<file path="config.mk">
export PLATFORM = ihp-sg13g2
export DESIGN_NAME = tx_spi_fifo
export DESIGN_NICKNAME = d
export VERILOG_FILES = /design/src/rtl/tx_spi_fifo.sv
export SDC_FILE = /design/constraint.sdc
export NUM_CORES = 1
export LEC_CHECK = 0
export BUFFER_PORTS_ARGS = -buffer_cell sg13g2_buf_2
export CORE_UTILIZATION = 42
export DETAILED_ROUTE_END_ITERATION = 7
export PLACE_DENSITY_LB_ADDON = 0.1
export SYNTH_ARGS = -nofsm -noshare
export SYNTH_HDL_FRONTEND = slang
export SYNTH_SLANG_ARGS = --single-unit
</file>
<file path="constraint.sdc">
create_clock -name clk -period 1.8 [get_ports clk]
set_clock_uncertainty 0.15 [all_clocks]
set_input_delay 0.18 -clock clk [delete_from_list [all_inputs] [get_ports clk]]
set_output_delay 0.18 -clock clk [all_outputs]
set_load 0.02 [all_outputs]
</file>
<file path="src/rtl/tx_spi_fifo.sv">
// SPI-fed transmit byte FIFO with IDLE/LOAD/DRAIN frame control.
// Define TX_SPI_FIFO_JABBER_EN to add the per-frame cycle watchdog.
module tx_spi_fifo #(
  parameter int unsigned DEPTH        = 8,
  parameter logic [19:0] JABBER_LIMIT = 20'hFFFFF
) (
  input  logic                   clk,
  input  logic                   reset_n,
  input  logic [15:0]            spi_data,
  input  logic                   spi_data_strobe,
  output logic                   spi_data_request,
  input  logic                   go,
  input  logic                   abort,
  output logic [7:0]             tx_byte,
  output logic                   tx_valid,
  output logic                   tx_last,
  input  logic                   byte_consumed,
  output logic [$clog2(DEPTH):0] level,
  output logic                   overrun,
  output logic                   underrun,
  output logic                   jabber,
  output logic                   busy
);
  localparam int unsigned PW = $clog2(DEPTH);
  localparam int unsigned LW = PW + 1;
  localparam logic [LW-1:0] FULL   = LW'(DEPTH);
  localparam logic [LW-1:0] ALMOST = LW'(DEPTH - 1);

  typedef enum logic [1:0] {
    IDLE,
    LOAD,
    DRAIN
  } state_e;

  state_e        state_q;
  logic          stb_q;
  logic          go_q;
  logic          arm_q;
  logic [PW-1:0] wr_ptr_q;
  logic [PW-1:0] rd_ptr_q;
  logic [LW-1:0] level_q;
  logic          pend_q;
  logic [DEPTH-1:0] last_q;
  logic [7:0]    mem_q [DEPTH];
  logic          req_q;
  logic [7:0]    tx_byte_q;
  logic          tx_valid_q;
  logic          tx_last_q;
  logic          ovr_q;
  logic          und_q;

  logic          stb_edge;
  logic          go_edge;
  logic          in_load;
  logic          flush;
  logic          jab_hit;
  logic          empty;
  logic          full;
  logic          push_req;
  logic          mark;
  logic          pop;
  logic          push;
  logic          set_ovr;
  logic          set_und;
  logic          start;
  logic          last_in;
  logic [LW-1:0] lvl_ap;
  logic [LW-1:0] level_d;
  logic [PW-1:0] wr_ptr_d;
  logic [PW-1:0] rd_ptr_d;
  logic [PW-1:0] tail_ptr;
  logic          mark_tail;
  logic          mark_pend;
  logic          eop_acc;
  logic [7:0]    head_byte_d;
  logic          head_last_d;
  logic          unused_bits;

  assign unused_bits = ^spi_data[13:8];

  // go is only honoured once a clean low has been seen after reset
  assign stb_edge = spi_data_strobe & ~stb_q;
  assign go_edge  = go & ~go_q & arm_q;
  assign in_load  = (state_q == LOAD);
  assign flush    = abort | jab_hit;
  assign empty    = (level_q == '0);
  assign full     = (level_q == FULL);

  assign push_req = in_load & stb_edge & spi_data[14] & ~flush;
  assign mark     = in_load & stb_edge & ~spi_data[14]
                  & spi_data[15] & ~flush;
  assign pop      = byte_consumed & ~empty & ~flush;
  assign push     = push_req & (~full | pop);
  assign set_ovr  = push_req & full & ~pop;
  assign set_und  = byte_consumed & empty & ~flush;
  assign start    = (state_q == IDLE) & go_edge & ~flush;
  assign last_in  = spi_data[15] | pend_q;

  assign lvl_ap   = level_q - LW'(pop);
  assign level_d  = lvl_ap + LW'(push);
  assign wr_ptr_d = wr_ptr_q + PW'(push);
  assign rd_ptr_d = rd_ptr_q + PW'(pop);
  assign tail_ptr = wr_ptr_q - PW'(1);

  // a marker with nothing left to tag is held for the next pushed byte
  assign mark_tail = mark & (lvl_ap != '0);
  assign mark_pend = mark & (lvl_ap == '0);
  assign eop_acc   = (push & last_in) | mark_tail;

  assign head_byte_d = (lvl_ap == '0) ? spi_data[7:0]
                                      : mem_q[rd_ptr_d];
  assign head_last_d = (lvl_ap == '0) ? last_in
                     : (last_q[rd_ptr_d]
                        | (mark_tail & (rd_ptr_d == tail_ptr)));

  always_ff @(posedge clk) begin
    if (push) mem_q[wr_ptr_q] <= spi_data[7:0];
  end

  always_ff @(posedge clk or negedge reset_n) begin
    if (!reset_n) begin
      state_q    <= IDLE;
      stb_q      <= 1'b0;
      go_q       <= 1'b0;
      arm_q      <= 1'b0;
      wr_ptr_q   <= '0;
      rd_ptr_q   <= '0;
      level_q    <= '0;
      pend_q     <= 1'b0;
      last_q     <= '0;
      req_q      <= 1'b0;
      tx_byte_q  <= 8'h00;
      tx_valid_q <= 1'b0;
      tx_last_q  <= 1'b0;
      ovr_q      <= 1'b0;
      und_q      <= 1'b0;
    end else begin
      stb_q <= spi_data_strobe;
      go_q  <= go;
      arm_q <= 1'b1;
      if (flush) begin
        state_q    <= IDLE;
        wr_ptr_q   <= '0;
        rd_ptr_q   <= '0;
        level_q    <= '0;
        pend_q     <= 1'b0;
        req_q      <= 1'b0;
        tx_valid_q <= 1'b0;
        tx_last_q  <= 1'b0;
      end else begin
        wr_ptr_q   <= wr_ptr_d;
        rd_ptr_q   <= rd_ptr_d;
        level_q    <= level_d;
        if (push) last_q[wr_ptr_q] <= last_in;
        if (mark_tail) last_q[tail_ptr] <= 1'b1;
        pend_q     <= push ? 1'b0 : (pend_q | mark_pend);
        tx_valid_q <= (level_d != '0);
        tx_last_q  <= (level_d != '0) & head_last_d;
        if (level_d != '0) tx_byte_q <= head_byte_d;
        if (start) begin
          ovr_q <= 1'b0;
          und_q <= 1'b0;
        end else begin
          ovr_q <= ovr_q | set_ovr;
          und_q <= und_q | set_und;
        end
        unique case (state_q)
          IDLE: begin
            req_q <= start & (level_d < ALMOST);
            if (start) state_q <= LOAD;
          end
          LOAD: begin
            if (eop_acc) begin
              state_q <= DRAIN;
              req_q   <= 1'b0;
            end else begin
              req_q <= (level_d < ALMOST);
            end
          end
          DRAIN: begin
            req_q <= 1'b0;
            if (pop & tx_last_q) state_q <= IDLE;
          end
          default: begin
            state_q <= IDLE;
            req_q   <= 1'b0;
          end
        endcase
      end
    end
  end

`ifdef TX_SPI_FIFO_JABBER_EN
  logic [19:0] jab_cnt_q;
  logic        jab_q;

  assign jab_hit = (state_q != IDLE)
                 & (({1'b0, jab_cnt_q} + 21'd1)
                    >= {1'b0, JABBER_LIMIT});

  always_ff @(posedge clk or negedge reset_n) begin
    if (!reset_n) begin
      jab_cnt_q <= '0;
      jab_q     <= 1'b0;
    end else if (start) begin
      jab_cnt_q <= '0;
      jab_q     <= 1'b0;
    end else begin
      if (state_q != IDLE) jab_cnt_q <= jab_cnt_q + 20'd1;
      if (jab_hit) jab_q <= 1'b1;
    end
  end

  assign jabber = jab_q;
`else
  logic unused_jab_limit;

  assign unused_jab_limit = ^JABBER_LIMIT;
  assign jab_hit          = 1'b0;
  assign jabber           = 1'b0;
`endif

  assign spi_data_request = req_q;
  assign tx_byte          = tx_byte_q;
  assign tx_valid         = tx_valid_q;
  assign tx_last          = tx_last_q;
  assign level            = level_q;
  assign overrun          = ovr_q;
  assign underrun         = und_q;
  assign busy             = (state_q != IDLE);

endmodule

</file>
==> reports/metrics.yaml, run 1 <==
status:
  status: "complete, but fails checks"
  violations: "fanout limit"
timing:
  drv_fanout: 1
  setup_ws_ns: 0.0800
  finalMaxSlewViolations: 0
  worst_slew_pin_slew_ns: 0.525
  hold_violations: 0
  max_freq_mhz: 581
  fin_crit_ns: 1.72
  max_slew_margin_pct: 79.1
  fin_tns_setup_ns: 0
  fin_crit_sh_pct: 95.6
  setup_viol: 0
  rsz0062_at_grt: "false"
floorplanning:
  core-area_um2: 24300
  io_pins: 41
  dieArea_um2: 37100
  initial_core_util_pct: 42.8
  fp-row-count: 41
  die_w_um: 193
  taps: 0
  die_h_um: 193
worst_setup_path:
  crit_path_cell_trace: "dlygate4sd3_1 > buf_2 > nand2b_2 > or4_1 > a21o_1 > buf_1 > nor4_2 > buf_8 > mux2_1"
  worst-r2r-setup-slack_ns: 0.11
  worstSetupPathType: "input pin to register"
  worstPathRequired_ns: 1.83
  startpoint_type: "input pin"
  cp.arrival_ns: 1.75
  slowest_delay_ns: 0.35
  cp_max_fo: 8
  cp-end-kind: "register"
  crit_slowest_cell: "dlygate4sd3_1"
logic_synthesis:
  ys_types: 38
  syn_avg_cell_area_um2: 18.3
  synthesis.instances: 569
  ys_ff_latch: 101
  seq_area_frac_synth_pct: 47.5
  synth_top_area_share_pct: 47.5
  synthTopCellsByArea: "dfrbpq_1 47%, mux2_1 19%, o21ai_1 4.8%, nor2_1 3.7%, a21oi_1 2.4%"
  yosysWarnings: 1
  yosysTopAreaCell: "dfrbpq_1"
  synth.cell_area_um2: 10400
power_and_ir_drop:
  power.density_nw_per_um2: 441
  ir_drop_uv: 6620
  leakage_uw: 0.823
routing:
  ant_nets: 0
  drt_iter0_drc: 219
  detail_route.wl_per_cell_um: 28.0
  wirelength_mm: 20.4
  drc_errors: 0
  vias: 4470
  routed_via_density: 6.12
  drtPass1Iterations: 4
final_layout:
  drive_above_1_share_pct: 11.6
  layout.nets: 743
  layout_common_cells: "108 x mux2_1, 101 x dfrbpq_1, 65 x tiehi"
  diodes: 0
  n_fill_cell: 1387
  area_delta_synth_final_pct: 18.0
  final_common_cell: "mux2_1"
job:
  maxCapViolCount: 0
placement:
  place_ws_ns: 0.0221
  port_buffers: 33
  place.gp.congestion: 0.472
  hpwl_mm: 15.4
cts:
  tritoncts: "built"
  cts_max_level: 4
  worstSkewPairLatency_ns: 0.30
  clk_pin_slew_ns: 0.03
  cts_made_buffers: 17
  cts.sinks: 101
  postCtsSetupBuffers: 0
  clockBufferDepth: 2
  cts_root_buf: "buf_8"
hold_path:
  hold_class: "input pin to register"
grt:
  grt_usage_pct: 7.58
  overflow: 0
  grt_pass1_wl_mm: 31.6
  grt_pass1_vias: 4723
  antenna_found_initial: 0
  grt_max_degree: 17
[state kept, by name, indices dropped and copies added (netlist names)]
signal	cells
mem_q	64
last_q	8
tx_byte	8
level	4
rd_ptr_q	3
wr_ptr_q	3
state_q	2
arm_q	1
go_q	1
overrun	1
pend_q	1
spi_data_request	1
stb_q	1
tx_last	1
tx_valid	1
underrun	1
[final cells by class]
class,instances,area [um2],area share (%)
clock buffer,17,749,6.09
inverter,18,99.8,0.811
timing repair buffer,123,1240,10.1
tie,66,479,3.89
multi-input combinational,394,4730,38.4
clock inverter,11,59.9,0.487
sequential,101,4950,40.2
[synth_stat cells, drive strengths merged]
cell type,n
nand3b,4
nand4,10
inv,18
a21oi,30
tiehi,1
a22oi,15
a21o,1
nand2,22
nand2b,9
buf,54
xnor2,8
dfrbpq,101
and2,5
xor2,1
mux2,108
or4,7
or2,2
a221oi,2
and3,2
nor2,54
nor2b,10
tielo,1
nor3,29
nor4,10
or3,1
o21ai,55
nand3,9
[cell families after synthesis]
logic type      share of synthesized area (%)
compound gates                           9.47
xor+xnor                                 1.25
buf+inv                                  7.03
flops                                    47.5
mux                                      18.8
other cells                             0.139
simple gates                             15.8
[stage by stage]
| stage | cell area [um2] | utilization, % | instances | power [uW] | hold WS (ns) |
|---|---|---|---|---|---|
| 2_1_floorplan | 10900 | - | 633 | 3300 | 0.0622 |
| 3_3_place_gp | 11300 | 46.5 | 691 | 3390 | 0.122 |
| 3_5_place_dp | 11300 | 46.5 | 691 | 3400 | 0.124 |
| 4_1_cts | 12300 | 50.6 | 730 | 5470 | 0.0288 |
| 5_1_grt | 12300 | 50.6 | 730 | 5580 | 0.0465 |
| 6_report | 12300 | 50.6 | 730 | 5420 | 0.0561 |
[path summary, 6_finish.rpt]
| path | start | to | cells past startpoint |
|---|---|---|---|
| max reg2reg | state_q[0]$_DFFE_PN0P_ | mem_q[1][5]$_DFFE_PP_ | 7 |
| min reg2reg | underrun$_DFFE_PN0N_ | underrun$_DFFE_PN0N_ | 2 |
| min in group asynchronous | reset_n | level[2]$_DFF_PN0_ | 2 |
| max | spi_data_strobe | mem_q[1][5]$_DFFE_PP_ | 9 |
| max in group asynchronous | reset_n | tx_byte[0]$_DFFE_PN0P_ | 3 |
| min | abort | level[3]$_DFF_PN0_ | 3 |
[routing by layer]
metal | global-route usage (%) | wire [um]
Metal5 | 0 | 0
Metal4 | 0 | 454
Metal3 | 11.9 | 8910
Metal2 | 19.1 | 11000
[critical path: cells and delay by family]
| kind | cells | cell delay [ns] |
|---|---|---|
| AOI/OAI and AO/OA | 1 | 0.15 |
| buffers and inverters | 4 | 0.76 |
| muxes | 1 | 0.17 |
| and+or+nand+nor | 3 | 0.50 |
[report_power, final]
| part | switching (uW) | internal [uW] | total, uW |
|---|---|---|---|
| clock network | 692 | 1350 | 2040 |
| registers | 29.7 | 3110 | 3140 |
| logic | 133 | 109 | 242 |
[timing repair]
| action | in CTS | in global routing |
|---|---|---|
| endpoints found under the setup margin | 0 | 2 |
| resized for setup | 0 | 0 |
| endpoints found under the hold margin | 18 | 0 |
| hold buffers | 11 | 0 |
Note: power is estimated with default switching activity, not from simulation.
==> run 2, diff against run 1 <==
- SETUP_SLACK_MARGIN: unset -> 0.2
==> run 2 against run 1 <==
  * Routed wire length is 2.2% higher
  * Critical endpoint is now tx_byte[3]$_DFFE_PN0P_
  * Flip-flop and latch count stayed put
  * Non-clock buffer count up 29
  * Maximum frequency grew 11%
  * Die area did not move
  * The run still ends with fanout limit unresolved
  * Critical path depth increased by 1
  * Combinational power up 2%
  * Register-to-register slack improved by 0.14 ns
  * Count of clock-buffer cells in the layout unchanged
  * Global-route usage increased by 0.064 points
  * Design area is 3.4% higher
==> reports/metrics.yaml, run 2 (synthesis results as in run 1) <==
status:
  status: "complete, but fails checks"
  violations: "fanout limit"
timing:
  rsz0062_at_grt: "true"
  worst_slew_pin_slew_ns: 0.387  # -0.138 ns
  finalMaxSlewViolations: 0  # unchanged
  drv_fanout: 1  # unchanged
  fin_crit_ns: 1.55  # -0.170 ns
  setup_viol: 0  # unchanged
  max_slew_margin_pct: 84.6  # +5.5 points
  fin_tns_setup_ns: 0  # unchanged
  hold_violations: 0  # unchanged
  fin_crit_sh_pct: 86.1  # -9.4 points
  max_freq_mhz: 645  # +11%
  setup_ws_ns: 0.250  # +0.170 ns
grt:
  grt_usage_pct: 7.64  # +0.064 points
  grt_max_degree: 17  # unchanged
  use_metal2_pct: 19.4  # +0.30 points
  antenna_found_initial: 0  # unchanged
  use_metal4_pct: 0  # unchanged
  grt.busiest_layer: "Metal2"
  grt_pass1_wl_mm: 31.9  # +1.0%
  use_metal3_pct: 11.9  # about the same
  overflow: 0  # unchanged
  grt_pass1_vias: 4757  # +0.72%
worst_setup_path:
  worstSetupPathType: "register to register"
  worst-r2r-setup-slack_ns: 0.25  # +0.14 ns
  worstPathRequired_ns: 1.83  # about the same
  rr_startpoint: "level[0]$_DFF_PN0_"
  slowest_delay_ns: 0.20  # -0.15 ns
  crit_family: "simple AND/OR/NAND/NOR gates"
  r2r_cells: 10  # +3
  cp_max_fo: 5  # -3
  worstReg2RegEnd: "tx_byte[3]$_DFFE_PN0P_"
  crit_slowest_cell: "dfrbpq_2"
  critPathCapture: "tx_byte[3]$_DFFE_PN0P_"
  crit_path_cell_trace: "buf_2 > buf_1 > and2_1 > nand3_1 > nor3_1 > nor3_2 > buf_8 > buf_2 > mux2_1 > o21ai_1"
  startpoint: "level[0]$_DFF_PN0_"
  crit_buf_inv: 4  # unchanged
  crit_cells: 10  # +1
  cp-end-kind: "register"
  cp_common_cell: "buf_2"
  startpoint_type: "register"
  cp.arrival_ns: 1.58  # -0.17 ns
placement:
  place.gp.congestion: 0.472  # unchanged
  hpwl_mm: 15.4  # unchanged
  place_inst: 691  # unchanged
  placed_area_um2: 11300  # unchanged
  place_ws_ns: 0.0221  # unchanged
  port_buffers: 33  # unchanged
routing:
  ant_nets: 0  # unchanged
  wirelength_mm: 20.9  # +2.2%
  routed_via_density: 6.09  # -0.61%
  detail_route.wl_per_cell_um: 27.5  # -1.7%
  drc_errors: 0  # unchanged
  drtPass1Iterations: 4  # unchanged
  vias: 4619  # +3.3%
  drt_iter0_drc: 200  # -8.7%
cts:
  cts.sinks: 101  # unchanged
  cts_made_buffers: 17  # unchanged
  clk_pin_slew_ns: 0.03  # about the same
  cts_root_buf: "buf_8"
  clockBufferDepth: 2  # unchanged
  worstSkewPairLatency_ns: 0.30  # about the same
  tritoncts: "built"
  cts_max_level: 4  # unchanged
power_and_ir_drop:
  power.density_nw_per_um2: 427  # -3.2%
  clockPowerShare_pct: 37.6  # about the same
  leakage_uw: 0.804  # -2.2%
  power.internal_uw: 4570  # about the same
  switchingPower_uw: 860  # +0.66%
  ir_drop_uv: 7350  # +11%
  combinationalPowerShare_pct: 4.5  # about the same
  seqPwrFrac_pct: 57.8  # about the same
  netSwitchingFraction_pct: 15.8  # +0.078 points
final_layout:
  area_delta_synth_final_pct: 22.1
  largest_reg_flops: 64  # unchanged
  n_fill_cell: 1361  # -1.9%
  layout.nets: 772  # +3.9%
  multi_input_comb_area_um2: 4730  # +0.15%
  regArea_um2: 4960  # +0.22%
  largest_register: "mem_q"
  diodes: 0  # unchanged
  final_common_cell: "mux2_1"
  final_area_um2: 12700  # +3.4%
  layout_common_cells: "108 x mux2_1, 95 x dfrbpq_1, 74 x buf_1"
  drive_above_1_share_pct: 14.6  # +3.0 points
  final_cells: 759  # +4.0%
job:
  maxCapViolCount: 0  # unchanged
floorplanning:
  io_pins: 41  # unchanged
  dieArea_um2: 37100  # unchanged
  core-area_um2: 24300  # unchanged
  die_h_um: 193  # unchanged
  die_w_um: 193  # unchanged
  initial_core_util_pct: 42.8  # unchanged
  taps: 0  # unchanged
  fp-row-count: 41  # unchanged
hold_path:
  hold_class: "input pin to register"
  min_from: "spi_data[15]"
## run 2: cell count changes in the layout (fill, tap and decap cells not counted), moves of 2 or more
cell	previous run	this run
buf_1	61	74
buf_2	38	45
buf_8	10	16
dfrbpq_1	101	95
dfrbpq_2	0	6
buf_16	16	18
## run 2: layer usage
metal / share of wire, % / wire, um
Metal2: 55 / 11500
Metal3: 43 / 8910
Metal4: 2.0 / 409
Metal5: 0.10 / 21
## run 2: how the worst min path moves through the flow
stage | to | slack (ns) | depth (start not counted)
2_1_floorplan | go_q$_DFF_PN0_ | 0.06 | 0
3_3_place_gp | underrun$_DFFE_PN0N_ | 0.12 | 2
3_5_place_dp | underrun$_DFFE_PN0N_ | 0.12 | 2
4_1_cts | tx_last$_DFF_PN0_ | 0.03 | 3
5_1_grt | level[1]$_DFF_PN0_ | 0.05 | 3
6_report | tx_last$_DFF_PN0_ | 0.05 | 3
## run 2: stage by stage
stage / utilization (%) / hold slack [ns] / power, uW
4_1_cts: 51.1 / 0.0278 / 5470
6_report: 52.3 / 0.0491 / 5430
3_5_place_dp: 46.5 / 0.124 / 3400
5_1_grt: 52.3 / 0.0467 / 5580
2_1_floorplan: - / 0.0622 / 3300
3_3_place_gp: 46.5 / 0.122 / 3390
## run 2: area by class of cell
class / instances / share of cell area (%)
timing repair buffer: 152 / 12.9
clock buffer: 17 / 5.89
inverter: 18 / 0.784
multi-input combinational: 394 / 37.2
sequential: 101 / 39.0
clock inverter: 11 / 0.471
tie: 66 / 3.76
## run 2: power groups by stage
| stage | combinational [uW] | clock (uW) | sequential [uW] |
|---|---|---|---|
| floorplan | 129 | 0 | 3170 |
| global placement | 227 | 0 | 3170 |
| detailed placement | 228 | 0 | 3170 |
| CTS | 245 | 2090 | 3140 |
| global route | 273 | 2170 | 3140 |
| finish | 247 | 2040 | 3140 |
## run 2: timing repair
action,in CTS,in global routing
endpoints found under the hold margin,18,0
endpoints found under the setup margin,58,59
pin swaps,6,12
gates resized for setup,6,23
setup buffers,11,18
hold buffers,11,0
## run 2: worst register-to-register path: stages (launching register included)
cell and delay, ns:
dfrbpq_2 0.20, buf_2 0.10, buf_1 0.08, and2_1 0.13, nand3_1 0.15, nor3_1 0.16, nor3_2 0.09, buf_8 0.10
buf_2 0.09, mux2_1 0.14, o21ai_1 0.04
==> run 3, diff against run 2 <==
- GPL_TIMING_DRIVEN: unset -> 0
==> run 3 against run 2 <==
  * The flow finishes with violations (hold timing, fanout limit)
  * Power grew 0.19%
  * Critical path type unchanged
  * Worst setup slack got worse by 0.18 ns
  * Flip-flop and latch count is the same
  * Largest cell class unchanged
  * Maximum frequency decreased by 10%
  * First-iteration DRC count is 14% higher
  * Via count increased by 7.3%
  * Sequential power about the same
  * Clock power hardly changed
==> reports/metrics.yaml, run 3 (synthesis results as in run 1) <==
final_layout:
  area_delta_synth_final_pct: 33.6
  final_util_pct: 57.3  # +5.0 points
  largest_register: "mem_q"
  largest_reg_flops: 64  # unchanged
  layout.nets: 814  # +5.4%
  diodes: 0  # unchanged
  layout_common_cells: "108 x mux2_1, 96 x dfrbpq_1, 75 x buf_1"
  final_common_cell: "mux2_1"
  drive_above_1_share_pct: 20.8  # +6.2 points
routing:
  drt_iter0_drc: 229  # +14%
  wirelength_mm: 24.0  # +15%
  drc_errors: 0  # unchanged
  drtPass1Iterations: 5  # +1
  detail_route.wl_per_cell_um: 29.9  # +8.9%
  vias: 4956  # +7.3%
  ant_nets: 0  # unchanged
  routed_via_density: 6.19  # +1.7%
power_and_ir_drop:
  ir_drop_uv: 9560  # +30%
  power.density_nw_per_um2: 391  # -8.5%
  switchingPower_uw: 865  # +0.49%
  clockPowerShare_pct: 37.5  # about the same
  leakage_uw: 0.760  # -5.5%
  seqPwrFrac_pct: 57.6  # -0.2 points
  netSwitchingFraction_pct: 15.9  # +0.047 points
  power.internal_uw: 4580  # +0.14%
  combinationalPowerShare_pct: 4.9  # +0.4 points
cts:
  clockBufferDepth: 2  # unchanged
  cts_max_level: 4  # unchanged
  cts.sinks: 101  # unchanged
  cts_root_buf: "buf_8"
  cts_made_buffers: 17  # unchanged
  tritoncts: "built"
  clk_pin_slew_ns: 0.03  # about the same
  worstSkewPairLatency_ns: 0.30  # about the same
worst_setup_path:
  worst-r2r-setup-slack_ns: 0.07  # -0.18 ns
  worstReg2RegEnd: "mem_q[2][5]$_DFFE_PP_"
  cp_max_fo: 8  # +3
  worstPathRequired_ns: 1.83  # about the same
  startpoint_type: "register"
  startpoint: "state_q[1]$_DFFE_PN0P_"
  worstSetupPathType: "register to register"
  cp.arrival_ns: 1.76  # +0.18 ns
  r2r_cells: 13  # +3
  cp-end-kind: "register"
  rr_startpoint: "state_q[1]$_DFFE_PN0P_"
floorplanning:
  io_pins: 41  # unchanged
  core-area_um2: 24300  # unchanged
  die_h_um: 193  # unchanged
  fp-row-count: 41  # unchanged
  dieArea_um2: 37100  # unchanged
  initial_core_util_pct: 42.8  # unchanged
  die_w_um: 193  # unchanged
  taps: 0  # unchanged
timing:
  fin_crit_sh_pct: 96.2  # +10 points
  hold_violations: 1  # +1
  max_freq_mhz: 578  # -10%
  setup_ws_ns: 0.0687  # -0.181 ns
  drv_fanout: 1  # unchanged
  holdWs_ns: -0.0155  # -0.0646 ns
  setup_viol: 0  # unchanged
  max_slew_margin_pct: 78.1  # -6.4 points
  fin_crit_ns: 1.73  # +0.181 ns
  worst_slew_pin_slew_ns: 0.548  # +0.161 ns
  rsz0062_at_grt: "true"
  fin_tns_setup_ns: 0  # unchanged
  finalMaxSlewViolations: 0  # unchanged
hold_path:
  whs_path_depth: 2  # -1
  hold_class: "input pin to register"
  holdPathEnd: "mem_q[0][7]$_DFFE_PP_"
  min_from: "spi_data[7]"
placement:
  hpwl_mm: 17.7  # +15%
  port_buffers: 25  # -24%
  place.gp.congestion: 0.474  # +0.25%
  place_ws_ns: -0.641  # -0.664 ns
status:
  status: "complete, but fails checks"
  violations: "hold timing, fanout limit"
job:
  maxCapViolCount: 0  # unchanged
grt:
  antenna_found_initial: 0  # unchanged
  grt_usage_pct: 8.74  # +1.1 points
  grt_pass1_wl_mm: 35.9  # +12%
  grt_max_degree: 17  # unchanged
  overflow: 0  # unchanged
  grt_pass1_vias: 5036  # +5.9%
## run 3: cell count changes in the layout (fill, tap and decap cells not counted), sizes merged
cell / delta
buf: +44
dlygate4sd3: -2
## run 3: area by class of cell
cell class / instances / area [um2]
multi-input cells: 394 / 4810
flip-flops and latches: 101 / 4960
clock inverters: 11 / 59.9
inverters: 18 / 99.8
clock buffers: 17 / 749
tie cells: 66 / 479
plain buffers: 54 / 742
fillers: 1286 / 10400
repair buffers: 140 / 2030
## run 3: per-layer routing
metal	up-vias	wire [um]	global-route usage, %
Metal4	6	1750	1.07
Metal3	214	9860	13.1
Metal2	2255	12300	21.8
Metal1	2481	-	-
Metal5	-	31	0
## run 3: worst max path at each step
| stage | slack [ns] | cells past startpoint | to |
|---|---|---|---|
| floorplan | 0.35 | 8 | tx_byte[0]$_DFFE_PN0P_ |
| global placement | 0.05 | 10 | tx_byte[0]$_DFFE_PN0P_ |
| detailed placement | -0.64 | 14 | tx_byte[0]$_DFFE_PN0P_ |
| CTS | 0.05 | 11 | tx_byte[0]$_DFFE_PN0P_ |
| global route | -0.03 | 13 | state_q[0]$_DFFE_PN0P_ |
| finish | 0.07 | 13 | mem_q[2][5]$_DFFE_PP_ |
## run 3: repair_timing
item | CTS | global route
setup buffers | 37 | 15
gates cloned | 0 | 0
hold buffers | 9 | 0
gates resized for setup | 96 | 51
pin swaps | 16 | 21
endpoints found under the setup margin | 87 | 89
endpoints found under the hold margin | 9 | 0
## run 3: metrics by stage
stage | instance area, um2 | power, uW | hold slack, ns | instances
3_5_place_dp | 11500 | 3410 | 0.129 | 712
4_1_cts | 13400 | 5470 | 0.00126 | 786
2_1_floorplan | 10900 | 3300 | 0.0622 | 633
3_3_place_gp | 11100 | 3390 | 0.125 | 658
6_report | 13900 | 5440 | -0.0155 | 801
5_1_grt | 13900 | 5590 | 0.00262 | 801
## run 3: power by group through the flow
stage	Combinational (uW)	Sequential [uW]	Clock [uW]
finish	267	3140	2040
global route	294	3140	2160
CTS	262	3140	2080
detailed placement	242	3160	0
global placement	227	3160	0
floorplan	129	3170	0
## run 3: critical path: stages, from the launching register on
cell and delay, ns:
dfrbpq_2 0.18, nand2b_2 0.10, or4_1 0.18, buf_8 0.09, buf_16 0.07, buf_16 0.07, buf_16 0.07, a21oi_2 0.07
buf_2 0.10, buf_8 0.08, and3_1 0.14, buf_8 0.09, buf_16 0.07, mux2_1 0.15
